==> src/rtl/id_decode_stage_pkg.sv <==
// Shared decode constants for the RV64I ID stage:
// opcodes, funct3 values, ALU op codes and the control bundle.
package id_decode_stage_pkg;

  localparam int XLEN_D  = 64;
  localparam int NREGS_D = 32;

  localparam logic [6:0] OPC_OP     = 7'b0110011;
  localparam logic [6:0] OPC_OP32   = 7'b0111011;
  localparam logic [6:0] OPC_OPIMM  = 7'b0010011;
  localparam logic [6:0] OPC_OPIMM32 = 7'b0011011;
  localparam logic [6:0] OPC_LOAD   = 7'b0000011;
  localparam logic [6:0] OPC_STORE  = 7'b0100011;
  localparam logic [6:0] OPC_BRANCH = 7'b1100011;
  localparam logic [6:0] OPC_LUI    = 7'b0110111;
  localparam logic [6:0] OPC_JAL    = 7'b1101111;
  localparam logic [6:0] OPC_JALR   = 7'b1100111;

  localparam logic [2:0] F3_ADD  = 3'b000;
  localparam logic [2:0] F3_SLL  = 3'b001;
  localparam logic [2:0] F3_SLT  = 3'b010;
  localparam logic [2:0] F3_SLTU = 3'b011;
  localparam logic [2:0] F3_XOR  = 3'b100;
  localparam logic [2:0] F3_SR   = 3'b101;
  localparam logic [2:0] F3_OR   = 3'b110;
  localparam logic [2:0] F3_AND  = 3'b111;

  localparam logic [2:0] F3_BEQ  = 3'b000;
  localparam logic [2:0] F3_BNE  = 3'b001;

  typedef enum logic [3:0] {
    ALU_ADD   = 4'b0000,
    ALU_SUB   = 4'b0001,
    ALU_AND   = 4'b0010,
    ALU_OR    = 4'b0011,
    ALU_XOR   = 4'b0100,
    ALU_SLL   = 4'b0101,
    ALU_SRL   = 4'b0110,
    ALU_SRA   = 4'b0111,
    ALU_SLT   = 4'b1000,
    ALU_SLTU  = 4'b1001,
    ALU_PASSB = 4'b1010
  } alu_op_e;

  typedef struct packed {
    logic mem_read;
    logic mem_to_reg;
    logic mem_write;
    logic alu_src;
    logic reg_write;
    logic beq;
    logic bne;
    logic jal;
    logic jalr;
  } ctrl_t;

endpackage

==> src/rtl/id_regfile.sv <==
// 32x64 integer register file, 2R/1W, async active-low clear,
// x0 hardwired to zero, write-through bypass on both read ports.
module id_regfile
  import id_decode_stage_pkg::*;
#(
  parameter int XLEN  = 64,
  parameter int NREGS = 32
) (
  input  logic            clk,
  input  logic            reset,
  input  logic [4:0]      ra1,
  input  logic [4:0]      ra2,
  input  logic [4:0]      wa,
  input  logic [XLEN-1:0] wd,
  input  logic            we,
  output logic [XLEN-1:0] rd1,
  output logic [XLEN-1:0] rd2
);

  logic [XLEN-1:0] regs [1:NREGS-1];
  logic            wr_en;

  assign wr_en = we && (wa != 5'd0);

  always_ff @(posedge clk or negedge reset) begin
    if (!reset) begin
      for (int i = 1; i < NREGS; i++) begin
        regs[i] <= '0;
      end
    end else if (wr_en) begin
      regs[wa] <= wd;
    end
  end

  // WB result is forwarded so ID sees it in the same cycle
  always_comb begin
    rd1 = '0;
    if (ra1 != 5'd0) begin
      rd1 = (wr_en && wa == ra1) ? wd : regs[ra1];
    end
  end

  always_comb begin
    rd2 = '0;
    if (ra2 != 5'd0) begin
      rd2 = (wr_en && wa == ra2) ? wd : regs[ra2];
    end
  end

endmodule

==> src/rtl/id_decode_stage.sv <==
// RV64I instruction-decode stage: register file, main control
// decoder, ALU-op decoder and immediate generator.
module id_decode_stage
  import id_decode_stage_pkg::*;
#(
  parameter int XLEN  = 64,
  parameter int NREGS = 32
) (
  input  logic            clk,
  input  logic            reset,
  input  logic [31:0]     instruction_D,
  input  logic [63:0]     PC_D,
  input  logic [XLEN-1:0] write_data,
  input  logic [4:0]      write_reg,
  input  logic            reg_write,
  output logic [XLEN-1:0] data_rs1,
  output logic [XLEN-1:0] data_rs2,
  output logic [XLEN-1:0] imm_val,
  output logic [4:0]      rs1,
  output logic [4:0]      rs2,
  output logic [4:0]      rd,
  output logic [3:0]      ALUop,
  output logic            MemReadEn,
  output logic            MemToReg,
  output logic            MemWriteEn,
  output logic            ALUSrc,
  output logic            RegWrite,
  output logic            BEQ,
  output logic            BNE,
  output logic            JALen,
  output logic            JALRen
);

  logic [31:0]     ins;
  logic [6:0]      opcode;
  logic [2:0]      funct3;
  logic            f7b5;
  logic [XLEN-1:0] imm_i, imm_s, imm_b, imm_u, imm_j;
  alu_op_e         arith_op;
  alu_op_e         alu_op;
  ctrl_t           ctrl;
  logic            pc_unused;

  assign ins    = instruction_D;
  assign opcode = ins[6:0];
  assign funct3 = ins[14:12];
  assign f7b5   = ins[30];

  assign rs1 = ins[19:15];
  assign rs2 = ins[24:20];
  assign rd  = ins[11:7];

  assign pc_unused = ^PC_D;

  id_regfile #(
    .XLEN  (XLEN),
    .NREGS (NREGS)
  ) u_regfile (
    .clk   (clk),
    .reset (reset),
    .ra1   (rs1),
    .ra2   (rs2),
    .wa    (write_reg),
    .wd    (write_data),
    .we    (reg_write),
    .rd1   (data_rs1),
    .rd2   (data_rs2)
  );

  assign imm_i = {{(XLEN-12){ins[31]}}, ins[31:20]};
  assign imm_s = {{(XLEN-12){ins[31]}}, ins[31:25], ins[11:7]};
  assign imm_b = {{(XLEN-13){ins[31]}}, ins[31], ins[7],
                  ins[30:25], ins[11:8], 1'b0};
  assign imm_u = {{(XLEN-32){ins[31]}}, ins[31:12], 12'b0};
  assign imm_j = {{(XLEN-21){ins[31]}}, ins[31], ins[19:12],
                  ins[20], ins[30:21], 1'b0};

  // Immediate forms never produce SUB; shifts keep SRA via funct7[5]
  always_comb begin
    arith_op = ALU_ADD;
    unique case (funct3)
      F3_ADD: begin
        if (f7b5 && (opcode == OPC_OP || opcode == OPC_OP32))
          arith_op = ALU_SUB;
        else
          arith_op = ALU_ADD;
      end
      F3_SLL:  arith_op = ALU_SLL;
      F3_SLT:  arith_op = ALU_SLT;
      F3_SLTU: arith_op = ALU_SLTU;
      F3_XOR:  arith_op = ALU_XOR;
      F3_SR:   arith_op = f7b5 ? ALU_SRA : ALU_SRL;
      F3_OR:   arith_op = ALU_OR;
      F3_AND:  arith_op = ALU_AND;
      default: arith_op = ALU_ADD;
    endcase
  end

  always_comb begin
    ctrl    = '0;
    alu_op  = ALU_ADD;
    imm_val = '0;
    unique case (1'b1)
      (opcode == OPC_OP),
      (opcode == OPC_OP32): begin
        ctrl.reg_write = 1'b1;
        alu_op         = arith_op;
      end
      (opcode == OPC_OPIMM),
      (opcode == OPC_OPIMM32): begin
        ctrl.reg_write = 1'b1;
        ctrl.alu_src   = 1'b1;
        alu_op         = arith_op;
        imm_val        = imm_i;
      end
      (opcode == OPC_LOAD): begin
        ctrl.reg_write  = 1'b1;
        ctrl.alu_src    = 1'b1;
        ctrl.mem_read   = 1'b1;
        ctrl.mem_to_reg = 1'b1;
        imm_val         = imm_i;
      end
      (opcode == OPC_STORE): begin
        ctrl.alu_src   = 1'b1;
        ctrl.mem_write = 1'b1;
        imm_val        = imm_s;
      end
      (opcode == OPC_BRANCH): begin
        ctrl.beq = (funct3 == F3_BEQ);
        ctrl.bne = (funct3 == F3_BNE);
        alu_op   = ALU_SUB;
        imm_val  = imm_b;
      end
      (opcode == OPC_LUI): begin
        ctrl.reg_write = 1'b1;
        ctrl.alu_src   = 1'b1;
        alu_op         = ALU_PASSB;
        imm_val        = imm_u;
      end
      (opcode == OPC_JAL): begin
        ctrl.reg_write = 1'b1;
        ctrl.jal       = 1'b1;
        imm_val        = imm_j;
      end
      (opcode == OPC_JALR): begin
        ctrl.reg_write = 1'b1;
        ctrl.alu_src   = 1'b1;
        ctrl.jalr      = 1'b1;
        imm_val        = imm_i;
      end
      default: begin
        ctrl    = '0;
        alu_op  = ALU_ADD;
        imm_val = '0;
      end
    endcase
  end

  assign ALUop      = alu_op;
  assign MemReadEn  = ctrl.mem_read;
  assign MemToReg   = ctrl.mem_to_reg;
  assign MemWriteEn = ctrl.mem_write;
  assign ALUSrc     = ctrl.alu_src;
  assign RegWrite   = ctrl.reg_write;
  assign BEQ        = ctrl.beq;
  assign BNE        = ctrl.bne;
  assign JALen      = ctrl.jal;
  assign JALRen     = ctrl.jalr;

endmodule

==> config.mk <==
export PLATFORM = asap7
export DESIGN_NAME = id_decode_stage
export DESIGN_NICKNAME = d
export VERILOG_FILES = /design/src/rtl/id_decode_stage_pkg.sv /design/src/rtl/id_regfile.sv /design/src/rtl/id_decode_stage.sv
export SDC_FILE = /design/constraint.sdc
export NUM_CORES = 2
export LEC_CHECK = 0
export BUFFER_PORTS_ARGS = -buffer_cell BUFx2_ASAP7_75t_R
export CORE_AREA = 1.5 1.5 64 64.2
export CORNER = BC
export CTS_CLUSTER_SIZE = 20
export DETAILED_ROUTE_END_ITERATION = 8
export DIE_AREA = 0 0 65.5 65.7
export PLACE_DENSITY = 0.65
export REMOVE_ABC_BUFFERS = 1
export SETUP_SLACK_MARGIN = 2.0
export SYNTH_ARGS = -nofsm -noshare
export SYNTH_HDL_FRONTEND = slang
export SYNTH_SLANG_ARGS = --single-unit
==> constraint.sdc <==
# times in ps, capacitances in fF
create_clock -name clk -period 560 [get_ports clk]
set_clock_uncertainty 20 [all_clocks]
set_input_delay 28 -clock clk [delete_from_list [all_inputs] [get_ports clk]]
set_output_delay 28 -clock clk [all_outputs]
set_load 2 [all_outputs]
# Word level (Yosys, flattened, before mapping)
# Cells that the tools add are included.
[classes]
mul = 0
order_cmp = 4
muxes = 25
n_addsub = 0
reduce_logical = 14
eq_ne = 19
bitwise_logic = 3
shifts = 0
div = 0
[op_table]
columns = ["operator", "n"]
rows = [
  ["$bwmux W1984", 1],
  ["$bmux W64 S5", 2],
  ["$mux W64", 9],
  ["$demux W64 S5", 1],
  ["$pmux W64 S5", 1],
  ["$pmux W4 S8", 1],
  ["$eq A7 B6 Y1 const B", 4],
  ["$eq A7 B7 Y1 const B", 3],
  ["$ge A6 B6 Y1 const B", 3],
  ["$not A5 Y6", 3],
  ["$reduce_bool A5 Y1", 3],
  ["$eq A7 B5 Y1 const B", 2],
  ["$eq A3 B3 Y1 const B", 4],
  ["$pmux W4 S3", 1],
  ["$eq A5 B5 Y1", 2],
  ["$reduce_or A4 Y1", 2],
  ["$reduce_or A8 Y1", 1],
  ["$eq A7 B2 Y1 const B", 1],
  ["$mux W1", 7],
  ["$eq A3 B2 Y1 const B", 2],
  ["$lt A6 B1 Y1 const B", 1],
  ["$reduce_or A6 Y1", 1],
  ["$logic_and A1 B1 Y1", 5],
  ["$mux W2", 2],
  ["other kinds (3)", 3],
]
[totals]
in_bits = 168
ff_bits = 1984
mem_bits_ro = 0
mem_bits_rw = 0
latch_bits = 0
mem_count = 0
out_inout_bits = 220

# Longest topological paths before layout
[logic_depth]
ltp_word = 6
mapped_depth = 10
ltp_nobuf = 6

# By module
# Synthesis repeated with hierarchy kept, for this count alone.
[hier_totals]
hier_cells = 13863
hier_area_um2 = 1821.465
[modules_own_cells]
columns = ["module", "seq_area_each_um2", "n_inst", "cells_each", "area_each_um2"]
rows = [
  ["id_regfile", 752.095, 1, 13704, 1807.147],
  ["id_decode_stage", 0.000, 1, 159, 14.318],
]

# Worst setup path after synthesis
# Ideal clock, no wire load.
[synth_timing]
kind = "input to output"
start = "in instruction_D[15]"
end = "out data_rs1[28]"
t_arrival_ps = 210.9
n_path_buf = 5
path_slack_ps = 301.1
cell_stages = 10
path_cell_list = "BUFx3 -> BUFx12f -> BUFx6f -> BUFx6f -> BUFx3 -> NAND2x1 -> OA211x2 -> OR4x1 -> AO21x1 -> AO32x1"
[synth_via]
elab_chain_len = 6
[synth_rtl]
columns = ["item", "line_no", "rtl"]
rows = [
  ["from (decl)", "id_decode_stage.sv:11", "input logic [31:0] instruction_D,"],
  ["$not A5 Y6 (not written as such)", "id_regfile.sv:39", "rd1 = (wr_en && wa == ra1) ? wd : regs[ra1];"],
  ["$bmux W64 S5", "id_regfile.sv:39", ""],
  ["$mux W64 (not written as such) (2 in a row)", "id_regfile.sv:39", ""],
  ["$mux W64", "id_regfile.sv:39", ""],
  ["$mux W64 (*)", "id_regfile.sv:38", "if (ra1 != 5'd0) begin"],
  ["to (decl)", "id_decode_stage.sv:16", "output logic [XLEN-1:0] data_rs1,"],
]
# Every way passes the cells marked *; elsewhere a longest branch is shown, timed or not. The select of a mux whose other input is x is not followed.

# Worst setup path after layout
[layout_timing]
start = "in instruction_D[15]"
end = "out data_rs1[18]"
# Same word-level chain as after synthesis.

==> impl_metrics.py <==
metrics = {
    "cts": {
        "cts_made_buffers": 117,
        "cts-root-to-sink-buffers": 4,
        "cts_tree": "built",
        "cts_root_buffer": "BUFx16f_ASAP7_75t_R",
        "cts_post_setup_buffers_inserted": 0,
        "latest_clock_arrival_within_the_worst_skew_pair_ps": 99,
        "htreeDepth": 3,
        "clock_sink_count": 1984,
        "cts.clk_slew.worst_paths_ps": 13,
    },
    "setup_path": {
        "reg2reg_depth": 3,
        "critPathMaxFanout": 143,
        "worst_setup_path_start_kind": "primary input",
        "worst_r2r_startpoint": "u_regfile.regs[17]$_DFFE_PN0P_",
        "crit_start": "instruction_D[15]",
        "cp_data_arrival_time_ps": 516,
        "path_class": "in2out",
        "cp.required_ps": 512,
        "critPathCaptureType": "output port",
    },
    "yosys": {
        "yosysTopAreaCell": "DFFASRHQNx1_ASAP7_75t_R",
        "ys_seq_area_share_pct": 41.2,
        "synthTopCellsByCount": "AO21x1_ASAP7_75t_R, NOR2x1_ASAP7_75t_R, DFFASRHQNx1_ASAP7_75t_R",
        "yosys_warnings": 1,
        "netlist.area_leader.share_pct": 41.2,
        "avgSynthCellArea_sq_um": 0.130,
        "synth.top_cells.by_area": "DFFASRHQNx1_ASAP7_75t_R, AO21x1_ASAP7_75t_R, NOR2x1_ASAP7_75t_R",
        "async_reset_ff_share_pct": 100,
        "synthDistinctLibCells": 30,
        "synth_most_common_cell": "AO21x1_ASAP7_75t_R",
        "syn-instance-count": 14000,
        "synthesis.area_sq_um": 1830,
        "synth_seq_cells": 1984,
        "yosys_most_used_dff": "DFFASRHQNx1_ASAP7_75t_R",
    },
    "grt": {
        "grt_max_degree": 194,
        "grt_util_all_layers_pct": 15.0,
        "grt_remaining_overflow": 0,
        "vias_in_the_first_global_route": 121000,
        "grt_pass1_wl_um": 79100,
    },
    "min_path": {
        "worst_hold_start": "write_data[60]",
        "holdPathStages": 7,
        "hold_path_class": "in2reg",
    },
    "final_layout": {
        "max_flop_register": "u_regfile.regs",
        "drive_above_1_share_pct": 24.4,
        "reg.largest.list": "u_regfile.regs x1984",
        "antenna_cells": 0,
        "areaGrowthSynthToFinish_pct": 9.08,
        "fin_util_pct": 51.1,
        "layout.nets": 16100,
        "fillers": 20700,
        "largest_register_ff_count": 1984,
        "finalInstanceArea_sq_um": 1990,
    },
    "timing": {
        "final.period_utilization_pct": 101,
        "grt_setup_unrepaired": "no",
        "finalWorstPathRequiredPeriod_ps": 564,
        "maximum_operating_frequency_mhz": 1770,
        "slew_headroom_pct": -55.8,
        "timing_worst_slew_pin_value_ps": 498,
        "setup_viol": 3,
        "final_critical_path_setup_slack_ps": -3.96,
        "fin_setup_tns_ps": -9.88,
        "final-hold-violation-count": 0,
        "drv_slew": 100,
    },
    "route": {
        "m4RoutedLength_um": 8480,
        "wl_um": 56300,
        "post_drt_wl_per_cell_um": 3.38,
        "first_drt_pass_iteration_count": 6,
        "ant_nets": 0,
        "total_vias_in_the_final_route": 146000,
        "drtIter0Drc": 4369,
        "m2_length_um": 18900,
        "dr_drc_count": 0,
        "m3RoutedLength_um": 27700,
        "via_density_per_instance": 8.75,
    },
    "power": {
        "power_per_cell_area_nw_per_um2": 9490,
        "power.static_leakage_nw": 1030,
        "vdd_drop_max_v": 0.00498,
    },
    "floorplan": {
        "rows": 231,
        "die_w_um": 65.5,
        "i_o_pin_cnt": 388,
        "start_util_pct": 46.9,
        "floorplan.die_area_sq_um": 4300,
        "die_h_um": 65.7,
        "core-area_sq_um": 3900,
    },
    "job": {
        "timing.max_cap.violations": 0,
    },
    "placed_design": {
        "finalWeightedCongestion": 0.586,
        "dp.final_hpwl_um": 33100,
        "post-place-ws_ps": 91.2,
        "placedInstanceArea_sq_um": 1890,
        "number_of_port_buffers": 323,
    },
    "run_status": {
        "violations": "slew limit, setup timing",
        "run_status": "complete, but fails checks",
    },
}
power by group:
| group | switching, mW | internal [mW] |
|---|---|---|
| sequential | 1.38 | 6.68 |
| combinational | 2.59 | 3.25 |
| clock | 1.98 | 3.04 |
| total | 5.95 | 13.0 |
worst paths after layout:
path | to | slack, ps
setup / recovery | data_rs1[18] | -4
hold / removal | u_regfile.regs[764]$_DFFE_PN0P_ | 17
setup reg to reg | u_regfile.regs[17]$_DFFE_PN0P_ | 437
hold reg to reg | u_regfile.regs[374]$_DFFE_PN0P_ | 33
max in group asynchronous | u_regfile.regs[796]$_DFFE_PN0P_ | 272
min in group asynchronous | u_regfile.regs[471]$_DFFE_PN0P_ | 25
timing repair:
action,CTS,global route
hold buffers,557,0
hold endpoints to repair,3663,0
endpoints found under the setup margin,0,0
per-stage QoR:
stage	cells	hold slack, ps	power (mW)
3_3_place_gp	15900	23.0	13.7
4_1_cts	16700	0.102	18.8
2_1_floorplan	14500	-8.90	12.7
6_report	16700	17.1	18.9
5_1_grt	16700	13.5	19.4
3_5_place_dp	15900	22.3	13.8
worst max-delay path: stages:
cell	delay, ps
BUFx8_ASAP7_75t_R	19
BUFx24_ASAP7_75t_R	46
BUFx24_ASAP7_75t_R	30
OA211x2_ASAP7_75t_R	89
OA21x2_ASAP7_75t_R	21
OR4x1_ASAP7_75t_R	25
AO21x1_ASAP7_75t_R	16
AO32x1_ASAP7_75t_R	24
BUFx2_ASAP7_75t_R	18
cells by family after synthesis:
group                     synth area share [%]
DFF                                       41.2
and+or+nand+nor                           22.4
AOI/OAI and AO/OA                         27.5
xor gates and xnor gates                0.0974
other                                  0.00239
buffers and inverters                     8.74
routing by layer:
metal | vias to the layer above | GRT usage (%) | part of all wire [%]
M1 | 49600 | - | -
M2 | 82800 | 36.5 | 34
M3 | 12500 | 31.3 | 49
M4 | 899 | 3.58 | 15
M5 | 10 | 2.02 | 2.1
M6 | 0 | 0 | 0.018
M7 | - | 0 | 0
area by class of cell:
class / instances / area, sq um / area share, %
Inverter: 1013 / 44.7 / 2.24
Tap cell: 695 / 20.3 / 1.02
Multi-Input combinational cell: 9490 / 918 / 46.1
Clock inverter: 5 / 1.12 / 0.0563
Timing Repair Buffer: 1326 / 113 / 5.66
Tie cell: 1984 / 86.8 / 4.35
Clock buffer: 161 / 56.7 / 2.85
Sequential cell: 1984 / 752 / 37.7
layout by cell type, fill, tap and decap left out, types with 3 or more instances in the layout:
cell,instances
TIEHIx1_ASAP7_75t_R,1984
NOR2x1_ASAP7_75t_R,2116
BUFx3_ASAP7_75t_R,314
AND2x2_ASAP7_75t_R,506
BUFx6f_ASAP7_75t_R,128
OR4x1_ASAP7_75t_R,259
AND3x1_ASAP7_75t_R,7
BUFx2_ASAP7_75t_R,886
OA21x2_ASAP7_75t_R,157
AO221x1_ASAP7_75t_R,130
INVx1_ASAP7_75t_R,1003
AO32x1_ASAP7_75t_R,135
AND4x1_ASAP7_75t_R,3
BUFx4_ASAP7_75t_R,3
AO33x2_ASAP7_75t_R,128
AOI22x1_ASAP7_75t_R,128
AND4x2_ASAP7_75t_R,15
NAND2x2_ASAP7_75t_R,6
BUFx16f_ASAP7_75t_R,9
AND3x4_ASAP7_75t_R,11
OA211x2_ASAP7_75t_R,1433
BUFx24_ASAP7_75t_R,112
DFFASRHQNx1_ASAP7_75t_R,1984
NAND2x1_ASAP7_75t_R,1333
XNOR2x2_ASAP7_75t_R,9
AOI211x1_ASAP7_75t_R,104
BUFx12_ASAP7_75t_R,9
AO21x1_ASAP7_75t_R,2625
BUFx8_ASAP7_75t_R,25
INVx3_ASAP7_75t_R,6
OR2x2_ASAP7_75t_R,108
AND5x2_ASAP7_75t_R,6
OR3x1_ASAP7_75t_R,259
AND2x4_ASAP7_75t_R,5
Power figures use the tool's default switching activity.
